<file path="config.mk">
export PLATFORM = ihp-sg13g2
export DESIGN_NAME = fetch_unit
export DESIGN_NICKNAME = d
export VERILOG_FILES = /design/src/rtl/fetch_unit_pkg.sv /design/src/rtl/fetch_unit.sv
export SDC_FILE = /design/constraint.sdc
export NUM_CORES = 1
export LEC_CHECK = 0
export ABC_AREA = 1
export BUFFER_PORTS_ARGS = -buffer_cell sg13g2_buf_2
export CAP_MARGIN = 20
export CORE_UTILIZATION = 52
export CTS_CLUSTER_DIAMETER = 100
export DETAILED_ROUTE_END_ITERATION = 10
export PLACE_DENSITY = 0.92
export SLEW_MARGIN = 5
export SYNTH_ARGS = -nofsm -noshare
export SYNTH_HDL_FRONTEND = slang
export SYNTH_SLANG_ARGS = --single-unit
export TNS_END_PERCENT = 100
</file>
<file path="constraint.sdc">
create_clock -name clk -period 1.4 [get_ports clk]
set_input_delay 0.28 -clock clk [delete_from_list [all_inputs] [get_ports clk]]
set_output_delay 0.28 -clock clk [all_outputs]
set_load 0.01 [all_outputs]
</file>
<file path="src/rtl/fetch_unit_pkg.sv">
// Shared definitions for the fetch stage: state encoding, width defaults and
// instruction field helpers used by decode.
package fetch_unit_pkg;

    localparam int ADDR_W_DEF  = 6;
    localparam int INSTR_W_DEF = 16;
    localparam int PC_MAX      = 63;

    localparam logic [2:0] ST_IDLE  = 3'd0;
    localparam logic [2:0] ST_ISSUE = 3'd1;
    localparam logic [2:0] ST_LATCH = 3'd2;
    localparam logic [2:0] ST_VALID = 3'd3;
    localparam logic [2:0] ST_HALT  = 3'd4;

    typedef struct packed {
        logic [1:0] iclass;
        logic [4:0] opcode;
        logic [8:0] operand;
    } instr_fields_t;

    function automatic logic [1:0] instr_class(input logic [15:0] instr);
        return instr[15:14];
    endfunction

    function automatic logic [4:0] instr_opcode(input logic [15:0] instr);
        return instr[13:9];
    endfunction

endpackage

</file>
<file path="src/rtl/fetch_unit.sv">
// Fetch stage: owns the PC, drives the registered instruction-memory read port
// and presents each captured word to decode over a valid/ready handshake.
module fetch_unit
    import fetch_unit_pkg::*;
#(
    parameter int ADDR_W  = ADDR_W_DEF,
    parameter int INSTR_W = INSTR_W_DEF
) (
    input  logic               clk,
    input  logic               reset,
    input  logic               clk_enable,
    input  logic               run,
    input  logic [ADDR_W-1:0]  prog_len,
    output logic [ADDR_W-1:0]  read_address,
    input  logic [INSTR_W-1:0] instruction_in,
    output logic [INSTR_W-1:0] instr_out,
    output logic [ADDR_W-1:0]  instr_pc,
    output logic               instr_valid,
    input  logic               instr_ready,
    input  logic               redirect,
    input  logic [ADDR_W-1:0]  redirect_target,
    output logic               halted,
    output logic               fault
);

    localparam logic [ADDR_W-1:0] PC_LAST = ADDR_W'(PC_MAX);
    localparam logic [ADDR_W-1:0] ONE     = ADDR_W'(1);

    logic [2:0]         state;
    logic [ADDR_W-1:0]  pc_p0;
    logic [INSTR_W-1:0] instr_p1;
    logic [ADDR_W-1:0]  instr_pc_p1;
    logic               vld_p1;
    logic               fault_p0;
    logic               redir_ok;
    logic               last_pc;

    // prog_len is compared live so a change while running applies immediately
    assign redir_ok = (redirect_target < prog_len);
    assign last_pc  = (pc_p0 == prog_len - ONE) || (pc_p0 == PC_LAST);

    always_ff @(posedge clk or negedge reset) begin
        if (!reset) begin
            state       <= ST_IDLE;
            pc_p0       <= '0;
            instr_p1    <= '0;
            instr_pc_p1 <= '0;
            vld_p1      <= 1'b0;
            fault_p0    <= 1'b0;
        end else if (clk_enable) begin
            case (state)
                ST_IDLE: begin
                    pc_p0 <= '0;
                    if (run) begin
                        state <= (prog_len == '0) ? ST_HALT : ST_ISSUE;
                    end
                end
                ST_ISSUE, ST_LATCH, ST_VALID: begin
                    // redirect outranks both the capture and the handshake
                    if (redirect) begin
                        vld_p1 <= 1'b0;
                        if (redir_ok) begin
                            pc_p0 <= redirect_target;
                            state <= ST_ISSUE;
                        end else begin
                            fault_p0 <= 1'b1;
                            state    <= ST_HALT;
                        end
                    end else if (state == ST_ISSUE) begin
                        state <= ST_LATCH;
                    end else if (state == ST_LATCH) begin
                        // stage p1: memory word for pc_p0 is on instruction_in now
                        instr_p1    <= instruction_in;
                        instr_pc_p1 <= pc_p0;
                        vld_p1      <= 1'b1;
                        state       <= ST_VALID;
                    end else if (instr_ready) begin
                        vld_p1 <= 1'b0;
                        if (last_pc) begin
                            state <= ST_HALT;
                        end else begin
                            pc_p0 <= pc_p0 + ONE;
                            state <= ST_ISSUE;
                        end
                    end
                end
                ST_HALT: begin
                    if (run && (prog_len != '0)) begin
                        pc_p0    <= '0;
                        fault_p0 <= 1'b0;
                        state    <= ST_ISSUE;
                    end
                end
                default: state <= ST_IDLE;
            endcase
        end
    end

    assign read_address = pc_p0;
    assign instr_out    = instr_p1;
    assign instr_pc     = instr_pc_p1;
    assign instr_valid  = vld_p1;
    assign halted       = (state == ST_HALT);
    assign fault        = fault_p0;

endmodule

</file>
==> impl_metrics.csv, run 1 <==
group,metric,value,unit
status,outcome,"completed",
final_layout,multiInputGateArea,1531,um2
die,floorplan.io_pins,65,
global_routing,grt_use_total,7.111,%
global_routing,first_global_vias,1794,
placed_design,place.port_buffers,64,
route,metal3_wirelength,3054,um
route,wl_metal2,3446,um
timing,final_min_period_over_clock_period,87.11,%
critical_path,timing.critical_path.arrival,1.30,ns
route,dr.first_iter.drc_count,68,
timing,setup_slack,0.1805,ns
timing,fin_skew,0.002284,ns
critical_path,crit_path_end_kind,"register",
timing,max_freq,820.0,MHz
job,cap_violations,0,
logic_synthesis,synthMuxAreaShare,9.150,%
final_layout,fillerInstances,288,
final_layout,design_area,4220,um2
timing,setup_repair_after_global_routing_missed_its_margin,"no",
logic_synthesis,leading_register_cell_type_out_of_synthesis,"sg13g2_dfrbpq_1",
final_layout,layout.cells.most_common_list,"sg13g2_buf_2 (65), sg13g2_nand2_1 (39), sg13g2_dfrbpq_1 (31)",
timing,slew_headroom,90.97,%
critical_path,worst_setup_slack_for_register_to_register_paths,0.18,ns
placed_design,place_congestion,0.5330,
die,die_height,115.5,um
cts,tritoncts_num_sinks,33,
die,tapcell.inserted,0,
power,power.combinational.fraction,32.2,%
cts,clkSlewWorstSetupHoldPaths,0.04,ns
final_layout,post_route_cells_drive_above_1_share,28.98,%
route,totalWireLength,6595,um
final_layout,area_growth,25.19,%
critical_path,timing.critical_path.from,"state[0]$_DFFE_PN0P_",
final_layout,seq_area,1620,um2
die,die_w,115.5,um
final_layout,layout_commonest_cell,"sg13g2_buf_2",
cts,cts_tree,"done",
logic_synthesis,yosys.area_share.xor_xnor,3.014,%
logic_synthesis,synth_comb_area_leader,"simple AND/OR/NAND/NOR gates",
logic_synthesis,yosys_warnings,1,
timing,setup-violations-final,0,
route,detail_route.first_pass.iterations,4,
timing,layout_min_cycle_time,1.219,ns
timing,tightest_slew,0.2264,ns
route,routed-via-count,1708,
critical_path,critical_path_startpoint_category,"register",
logic_synthesis,post_synthesis_instance_area,3371,um2
cts,insertion_delay,0.21,ns
logic_synthesis,synth.net_count,253,
route,final_antenna_net_count,0,
placed_design,post-place-ws,-0.02280,ns
logic_synthesis,synthSimpleGateAreaFrac,22.93,%
logic_synthesis,synthesis_stage_register_bit_count,33,
placed_design,dp_hpwl,5515,um
timing,final_hold_viol_count,0,
power,irDropWorstVdd,0.003217,V
die,start_util,55.63,%
critical_path,worstSetupPathType,"register to register",
timing,drv_fanout,0,
final_layout,nets,343,
route,routed_via_density,5.439,
logic_synthesis,post_synth.cell_area_avg,15.39,um2
cts,longest_clk_path_bufs,2,
global_routing,grt_start_max_net_pins,9,
global_routing,grt_overflow_total,0,
logic_synthesis,synth_cells,219,
logic_synthesis,synth.yosys.seq_area_share,47.96,%
power,seq_power_share,55.3,%
critical_path,path_max_fanout,7,
route,detailroute.wirelength.metal4,95,um
cts,htreeDepth,3,
route,post-route-drc-count,0,
worst_hold_path,holdCritStartpoint,"instruction_in[2]",
route,detail_route.wl_per_cell,21.00,um
power,power_switching,0.001027,W
placed_design,placement_stage_cell_area,4046,um2
timing,slew_violations,0,
critical_path,worstPathRequired,1.48,ns
cts,cts_setup_buffers,0,
power,total_leakage_power,142.9,nW
global_routing,antenna_violations_before_repair,0,
logic_synthesis,yosysUniqueCellTypes,24,
power,power.internal,0.002722,W
worst_hold_path,worstHoldPathType,"primary input to register",
power,power.switching_fraction,27.39,%
cts,cts_root_buffer,"sg13g2_buf_4",
final_layout,antenna_cells,0,
die,fp-row-count,20,
global_routing,wire_length_of_the_first_global_routing_pass,10820,um
logic_synthesis,synth-compound-area-share,10.33,%
cts,tritoncts.num_buffers,9,
die,floorplan_die_area,13340,um2
power,clockPowerShare,12.5,%
die,placeableCoreArea,6060,um2
critical_path,worst_r2r_startpoint,"state[0]$_DFFE_PN0P_",
power,pwr_density_cell,888.3,nW/um2
-- layer usage --
layer   GRT usage (%)  share of wire, %  vias up
Metal1              -                 -      931
Metal2          17.47                52      752
Metal3          11.68                46       25
Metal4              0               1.4        0
Metal5              0                 0        -
-- cells in the mapped netlist, types with 4 or more instances --
cell / number / area share (%)
sg13g2_nand2b_1: 5 / 1.3
sg13g2_nor3_1: 7 / 1.9
sg13g2_nand2_2: 9 / 2.9
sg13g2_o21ai_1: 21 / 5.7
sg13g2_dfrbpq_1: 33 / 48
sg13g2_inv_1: 23 / 3.7
sg13g2_xnor2_1: 6 / 2.6
sg13g2_buf_2: 4 / 1.1
sg13g2_nand2_1: 39 / 8.4
sg13g2_a22oi_1: 5 / 1.6
sg13g2_a21oi_1: 10 / 2.7
sg13g2_nand3_1: 7 / 1.9
sg13g2_mux2_1: 17 / 9.2
sg13g2_nor2_1: 19 / 4.1
-- area by class of cell --
cell class | count | area share, %
Clock buffer | 9 | 3.095
Clock inverter | 7 | 0.9028
Inverter | 24 | 3.181
Multi-Input combinational cell | 155 | 36.29
Sequential cell | 33 | 38.39
Timing Repair Buffer | 86 | 18.14
-- through the flow --
step                      hold slack (ns)  std cells  utilization, %  TNS (ns)  total power (W)
final                              0.2563        314           69.64         0         0.003749
after CTS                          0.2468        314           69.55         0         0.003776
after global routing               0.2310        314           69.64         0         0.004003
after floorplan                    0.2865        219               -         0         0.002762
after global placement             0.2760        298           66.77         0         0.003256
after detailed placement           0.2791        298           66.77  -0.04769         0.003301
-- kinds of logic after synthesis --
| kind of cell | count (synthesis) |
|---|---|
| compound gates | 37 |
| xor+xnor | 7 |
| buf+inv | 31 |
| flops | 33 |
| mux | 17 |
| simple gates | 94 |
-- sequential cells by signal, summed over array words and instances (netlist names) --
name          cells
state             3
read_address      6
instr_pc          6
instr_valid       1
instr_out        16
fault             1
-- worst paths after layout --
| kind | to | cells past startpoint |
|---|---|---|
| min reg2reg | fault$_DFFE_PN0P_ | 2 |
| max reg2reg | read_address[2]$_DFFE_PN0P_ | 9 |
| max in group asynchronous | instr_out[0]$_DFFE_PN0P_ | 3 |
| max | read_address[2]$_DFFE_PN0P_ | 9 |
| min in group asynchronous | instr_out[10]$_DFFE_PN0P_ | 1 |
| min | instr_out[2]$_DFFE_PN0P_ | 2 |
-- worst max-delay path, cell delays in order, from the launching register on --
cell and delay (ns):
sg13g2_dfrbpq_1 0.22, sg13g2_nor2_1 0.07, sg13g2_inv_1 0.09, sg13g2_nor2_1 0.08
sg13g2_a21oi_1 0.11, sg13g2_nand3b_1 0.10, sg13g2_nor2_1 0.10, sg13g2_nand2_2 0.12
sg13g2_buf_8 0.11, sg13g2_o21ai_1 0.09
-- repair_timing --
action | in CTS | in global routing
hold buffers | 0 | 0
setup endpoints to repair | 0 | 5
resized for setup | 0 | 3
-- power by group through the flow --
stage / logic (W) / registers [W] / clock network (W)
global placement: 0.00119 / 0.00207 / 0
CTS: 0.00122 / 0.00208 / 0.000478
floorplan: 0.000644 / 0.00212 / 0
finish: 0.00121 / 0.00207 / 0.000467
detailed placement: 0.00121 / 0.00209 / 0
global route: 0.00135 / 0.00212 / 0.000528
(Power assumes the default switching activity.)
==> run 2: changes to the inputs <==
- PLACE_DENSITY: 0.92 -> 0.89
==> impl_metrics.csv, run 2 (synthesis results as in run 1) <==
group,metric,value,unit
status,outcome,"completed",
cts,cts_tree,"done",
final_layout,post_route_cells_drive_above_1_share,28.25,%
critical_path,critical-path-top-cell-by-count,"sg13g2_nor2_1",
critical_path,crit_path_end_kind,"register",
timing,setup-violations-final,0,
timing,drv_fanout,0,
cts,insertion_delay,0.21,ns
route,detail_route.first_pass.iterations,4,
route,wl_metal2,3331,um
final_layout,layout_commonest_cell,"sg13g2_buf_2",
route,totalWireLength,6365,um
die,floorplan_die_area,13340,um2
timing,layout_min_cycle_time,1.226,ns
global_routing,grt_start_max_net_pins,9,
cts,cts_setup_buffers,0,
critical_path,path_max_fanout,7,
timing,setup_slack,0.1738,ns
critical_path,worstSetupPathType,"register to register",
cts,cts_root_buffer,"sg13g2_buf_4",
critical_path,cpLargestDelayFamily,"simple AND/OR/NAND/NOR gates",
global_routing,antenna_violations_before_repair,0,
cts,clkSlewWorstSetupHoldPaths,0.04,ns
timing,tightest_slew,0.2099,ns
job,cap_violations,0,
power,total_leakage_power,140.7,nW
die,die_w,115.5,um
critical_path,worst_path_largest_cell_delay,0.23,ns
placed_design,place.port_buffers,64,
global_routing,grt_use_total,6.734,%
final_layout,area_growth,25.13,%
cts,longest_clk_path_bufs,2,
final_layout,design_area,4218,um2
timing,slew_violations,0,
final_layout,nets,344,
placed_design,placed_cells,299,
placed_design,dp_hpwl,5442,um
worst_hold_path,whs_path_cells,2,
timing,max_freq,815.5,MHz
critical_path,reg2reg_depth,9,
die,placeableCoreArea,6060,um2
power,pwr_density_cell,882.5,nW/um2
timing,final_min_period_over_clock_period,87.59,%
route,detailroute.wirelength.metal4,81,um
critical_path,instance_count_on_the_critical_path,9,
final_layout,fillerInstances,303,
die,floorplan.io_pins,65,
route,metal3_wirelength,2953,um
critical_path,critical_path.cell_chain,"nor2_1 > inv_1 > nor2_1 > a21oi_1 > nand3b_1 > nor2_1 > nand2_2 > buf_8 > o21ai_1",
final_layout,antenna_cells,0,
cts,tritoncts.num_buffers,9,
placed_design,post-place-ws,-0.03153,ns
global_routing,first_global_vias,1725,
critical_path,critical-path-slowest-cell,"sg13g2_dfrbpq_1",
placed_design,placement_stage_cell_area,4046,um2
route,routed-via-count,1647,
route,dr.first_iter.drc_count,75,
critical_path,worstPathRequired,1.48,ns
final_layout,largest_reg_flops,16,
die,start_util,55.63,%
die,fp-row-count,20,
final_layout,finalNonFillerCells,315,
die,die_height,115.5,um
critical_path,worstPathBufferInverterCount,2,
cts,ctsHoldBuffers,0,
timing,final.hold.worst_slack,0.2613,ns
placed_design,place_congestion,0.5307,
die,tapcell.inserted,0,
power,finalPower,0.003723,W
global_routing,wire_length_of_the_first_global_routing_pass,10400,um
worst_hold_path,worstHoldPathType,"primary input to register",
critical_path,critical_path_startpoint_category,"register",
timing,fin_skew,0.002439,ns
cts,tritoncts_num_sinks,33,
power,irDropWorstVdd,0.006144,V
route,final_antenna_net_count,0,
final_layout,layout.cells.most_common_list,"sg13g2_buf_2 (65), sg13g2_nand2_1 (39), sg13g2_dfrbpq_1 (31)",
timing,final_hold_viol_count,0,
timing,setup_repair_after_global_routing_missed_its_margin,"no",
route,routed_via_density,5.229,
route,post-route-drc-count,0,
timing,slew_headroom,91.63,%
cts,htreeDepth,3,
critical_path,timing.critical_path.arrival,1.31,ns
global_routing,grt_overflow_total,0,
route,detail_route.wl_per_cell,20.21,um
==> run 2: cell count changes in the layout (fill, tap and decap cells not counted) <==
| cell | change |
|---|---|
| sg13g2_inv_2 | -1 |
| sg13g2_buf_1 | +2 |
| sg13g2_inv_1 | +1 |
| sg13g2_buf_4 | -1 |
==> run 2: layer usage <==
layer / track usage, % / up-vias / share of wire (%)
Metal2: 16.91 / 700 / 52
Metal4: 0 / 0 / 1.3
Metal5: 0 / - / 0
Metal3: 10.79 / 19 / 46
Metal1: - / 928 / -
==> run 2: path summary, 6_finish.rpt <==
kind | to | from | slack [ns]
setup / recovery | read_address[2]$_DFFE_PN0P_ | state[0]$_DFFE_PN0P_ | 0.17
hold / removal | instr_out[6]$_DFFE_PN0P_ | instruction_in[6] | 0.26
setup reg to reg | read_address[2]$_DFFE_PN0P_ | state[0]$_DFFE_PN0P_ | 0.17
hold reg to reg | fault$_DFFE_PN0P_ | fault$_DFFE_PN0P_ | 0.29
max in group asynchronous | read_address[3]$_DFFE_PN0P_ | reset | 0.87
min in group asynchronous | instr_out[0]$_DFFE_PN0P_ | reset | 0.43
==> run 2: final cells by class <==
| cell class | instances | area [um2] | share of cell area, % |
|---|---|---|---|
| clock inverters | 7 | 38.10 | 0.9032 |
| flip-flops and latches | 33 | 1620 | 38.41 |
| clock buffers | 9 | 130.6 | 3.097 |
| inverters | 24 | 132.5 | 3.140 |
| repair buffers | 87 | 765.7 | 18.15 |
| multi-input cells | 155 | 1531 | 36.30 |
==> run 2: worst register-to-register path, delay by kind of cell (launching register included) <==
family,cells,stage delay (ns)
AND/OR/NAND/NOR,5,0.47
buffers and inverters,2,0.21
flip-flops,1,0.23
AO/OA/AOI/OAI,2,0.19
==> run 2: report_power, final <==
group / total [W] / internal (W) / switching [W]
sequential: 0.00207 / 0.00188 / 0.000189
combinational: 0.00119 / 0.000582 / 0.000611
clock: 0.000458 / 0.000250 / 0.000208
total: 0.00372 / 0.00272 / 0.00101
==> run 2: per-stage QoR <==
stage,util [%],TNS (ns)
floorplan,-,0
global placement,66.77,0
detailed placement,66.77,-0.1619
CTS,69.55,0
global route,69.61,0
finish,69.61,0
==> run 2: repair_timing <==
action / 4_1_cts / 5_1_grt
endpoints found under the setup margin: 0 / 4
hold endpoints to repair: 0 / 0
resized for setup: 0 / 2
==> run 3: changes to the inputs <==
- REMOVE_ABC_BUFFERS: unset -> 1
- SLEW_MARGIN: 5 -> unset
==> impl_metrics.csv, run 3 (synthesis results as in run 1) <==
group,metric,value,unit
power,irDropWorstVdd,0.01624,V
route,metal3_wirelength,3067,um
power,finalPower,0.003766,W
global_routing,grt_overflow_total,0,
global_routing,grt_use_total,7.111,%
cts,tritoncts_num_sinks,33,
global_routing,first_global_vias,1746,
job,cap_violations,0,
die,tapcell.inserted,0,
worst_hold_path,worstHoldPathType,"primary input to register",
die,fp-row-count,20,
die,floorplan.io_pins,65,
timing,fin_skew,0.003927,ns
final_layout,layout_commonest_cell,"sg13g2_buf_2",
timing,slew_headroom,87.40,%
die,die_height,115.5,um
cts,longest_clk_path_bufs,2,
die,floorplan_die_area,13340,um2
cts,tritoncts.num_buffers,9,
final_layout,final_core_utilization,70.18,%
timing,setup-tns-final,0,ns
route,totalWireLength,6772,um
critical_path,crit_path_end_kind,"register",
die,placeableCoreArea,6060,um2
die,die_w,115.5,um
timing,setup-violations-final,0,
route,routed_via_density,5.332,
route,wl_metal2,3605,um
critical_path,path_max_fanout,8,
global_routing,wire_length_of_the_first_global_routing_pass,10870,um
final_layout,antenna_cells,0,
final_layout,layout.cells.most_common_list,"sg13g2_buf_2 (66), sg13g2_nand2_1 (39), sg13g2_dfrbpq_1 (33)",
final_layout,largest_reg_flops,16,
cts,ctsHoldBuffers,0,
global_routing,grt_start_max_net_pins,9,
route,detailroute.wirelength.metal4,99,um
die,start_util,55.63,%
final_layout,nets,348,
timing,final_min_period_over_clock_period,90.10,%
route,final_antenna_net_count,0,
power,pwr_density_cell,885.5,nW/um2
final_layout,design_area,4253,um2
route,post-route-drc-count,0,
cts,clkSlewWorstSetupHoldPaths,0.04,ns
timing,max_freq,792.7,MHz
placed_design,place_congestion,0.5329,
final_layout,post_route_cells_drive_above_1_share,27.90,%
route,detail_route.wl_per_cell,21.23,um
timing,final_hold_viol_count,0,
timing,layout_min_cycle_time,1.261,ns
route,dr.first_iter.drc_count,60,
placed_design,dp_hpwl,5689,um
cts,cts_tree,"done",
route,detail_route.first_pass.iterations,4,
cts,htreeDepth,3,
power,total_leakage_power,137.7,nW
route,routed-via-count,1701,
final_layout,area_growth,26.16,%
cts,insertion_delay,0.21,ns
timing,slew_violations,0,
cts,cts_setup_buffers,0,
status,outcome,"completed",
global_routing,antenna_violations_before_repair,0,
critical_path,critical_path_startpoint_category,"register",
cts,cts_repair_resize_count,0,
critical_path,worstSetupPathType,"register to register",
timing,tightest_slew,0.3161,ns
cts,cts_root_buffer,"sg13g2_buf_4",
placed_design,placement_stage_cell_area,4077,um2
critical_path,timing.critical_path.arrival,1.34,ns
placed_design,place.port_buffers,64,
critical_path,worstPathRequired,1.48,ns
timing,drv_fanout,0,
## run 3: cell types whose count changed in the layout (fill, tap and decap cells not counted)
cell	before	now
sg13g2_buf_4	9	10
sg13g2_dfrbpq_1	31	33
sg13g2_buf_1	21	23
sg13g2_dfrbpq_2	2	0
sg13g2_buf_2	65	66
## run 3: path summary, 6_finish.rpt
check                      slack [ns]  cells past startpoint            startpoint                   endpoint
hold / removal                   0.27                      2     instruction_in[6]   instr_out[6]$_DFFE_PN0P_
hold reg to reg                  0.28                      2     fault$_DFFE_PN0P_          fault$_DFFE_PN0P_
setup reg to reg                 0.14                      5  state[1]$_DFFE_PN0P_   instr_out[4]$_DFFE_PN0P_
min in group asynchronous        0.31                      1                 reset  instr_out[12]$_DFFE_PN0P_
setup / recovery                 0.14                      5  state[1]$_DFFE_PN0P_   instr_out[4]$_DFFE_PN0P_
max in group asynchronous        0.80                      2                 reset   instr_out[7]$_DFFE_PN0P_
## run 3: worst max-delay path: stages (launching register included)
cell	delay, ns
sg13g2_dfrbpq_1	0.21
sg13g2_inv_1	0.07
sg13g2_nor3_1	0.18
sg13g2_nand3_1	0.33
sg13g2_buf_4	0.19
sg13g2_mux2_1	0.15
## run 3: area by class of cell
type | instances | area, um2
timing repair buffer | 91 | 803.8
sequential | 33 | 1617
multi-input combinational | 155 | 1531
clock inverter | 7 | 38.10
fill | 301 | 1807
inverter | 24 | 132.5
clock buffer | 9 | 130.6
## run 3: routing by layer
layer / share of wire (%) / track usage, %
Metal4: 1.5 / 0
Metal5: 0 / 0
Metal3: 45 / 11.03
Metal2: 53 / 18.35
## run 3: where the power goes
part / internal, W / total, W / switching [W]
Clock: 0.000250 / 0.000466 / 0.000216
Combinational: 0.000591 / 0.00122 / 0.000634
Sequential: 0.00188 / 0.00208 / 0.000196
Total: 0.00272 / 0.00377 / 0.00105
## run 3: through the flow
stage	std cells	setup slack (ns)	hold WS [ns]
after floorplan	212	-0.1904	0.2865
after global placement	302	0.001117	0.2749
after detailed placement	302	-0.04597	0.2798
after CTS	318	0.1361	0.2620
after global routing	319	-0.006525	0.2545
final	319	0.1385	0.2687
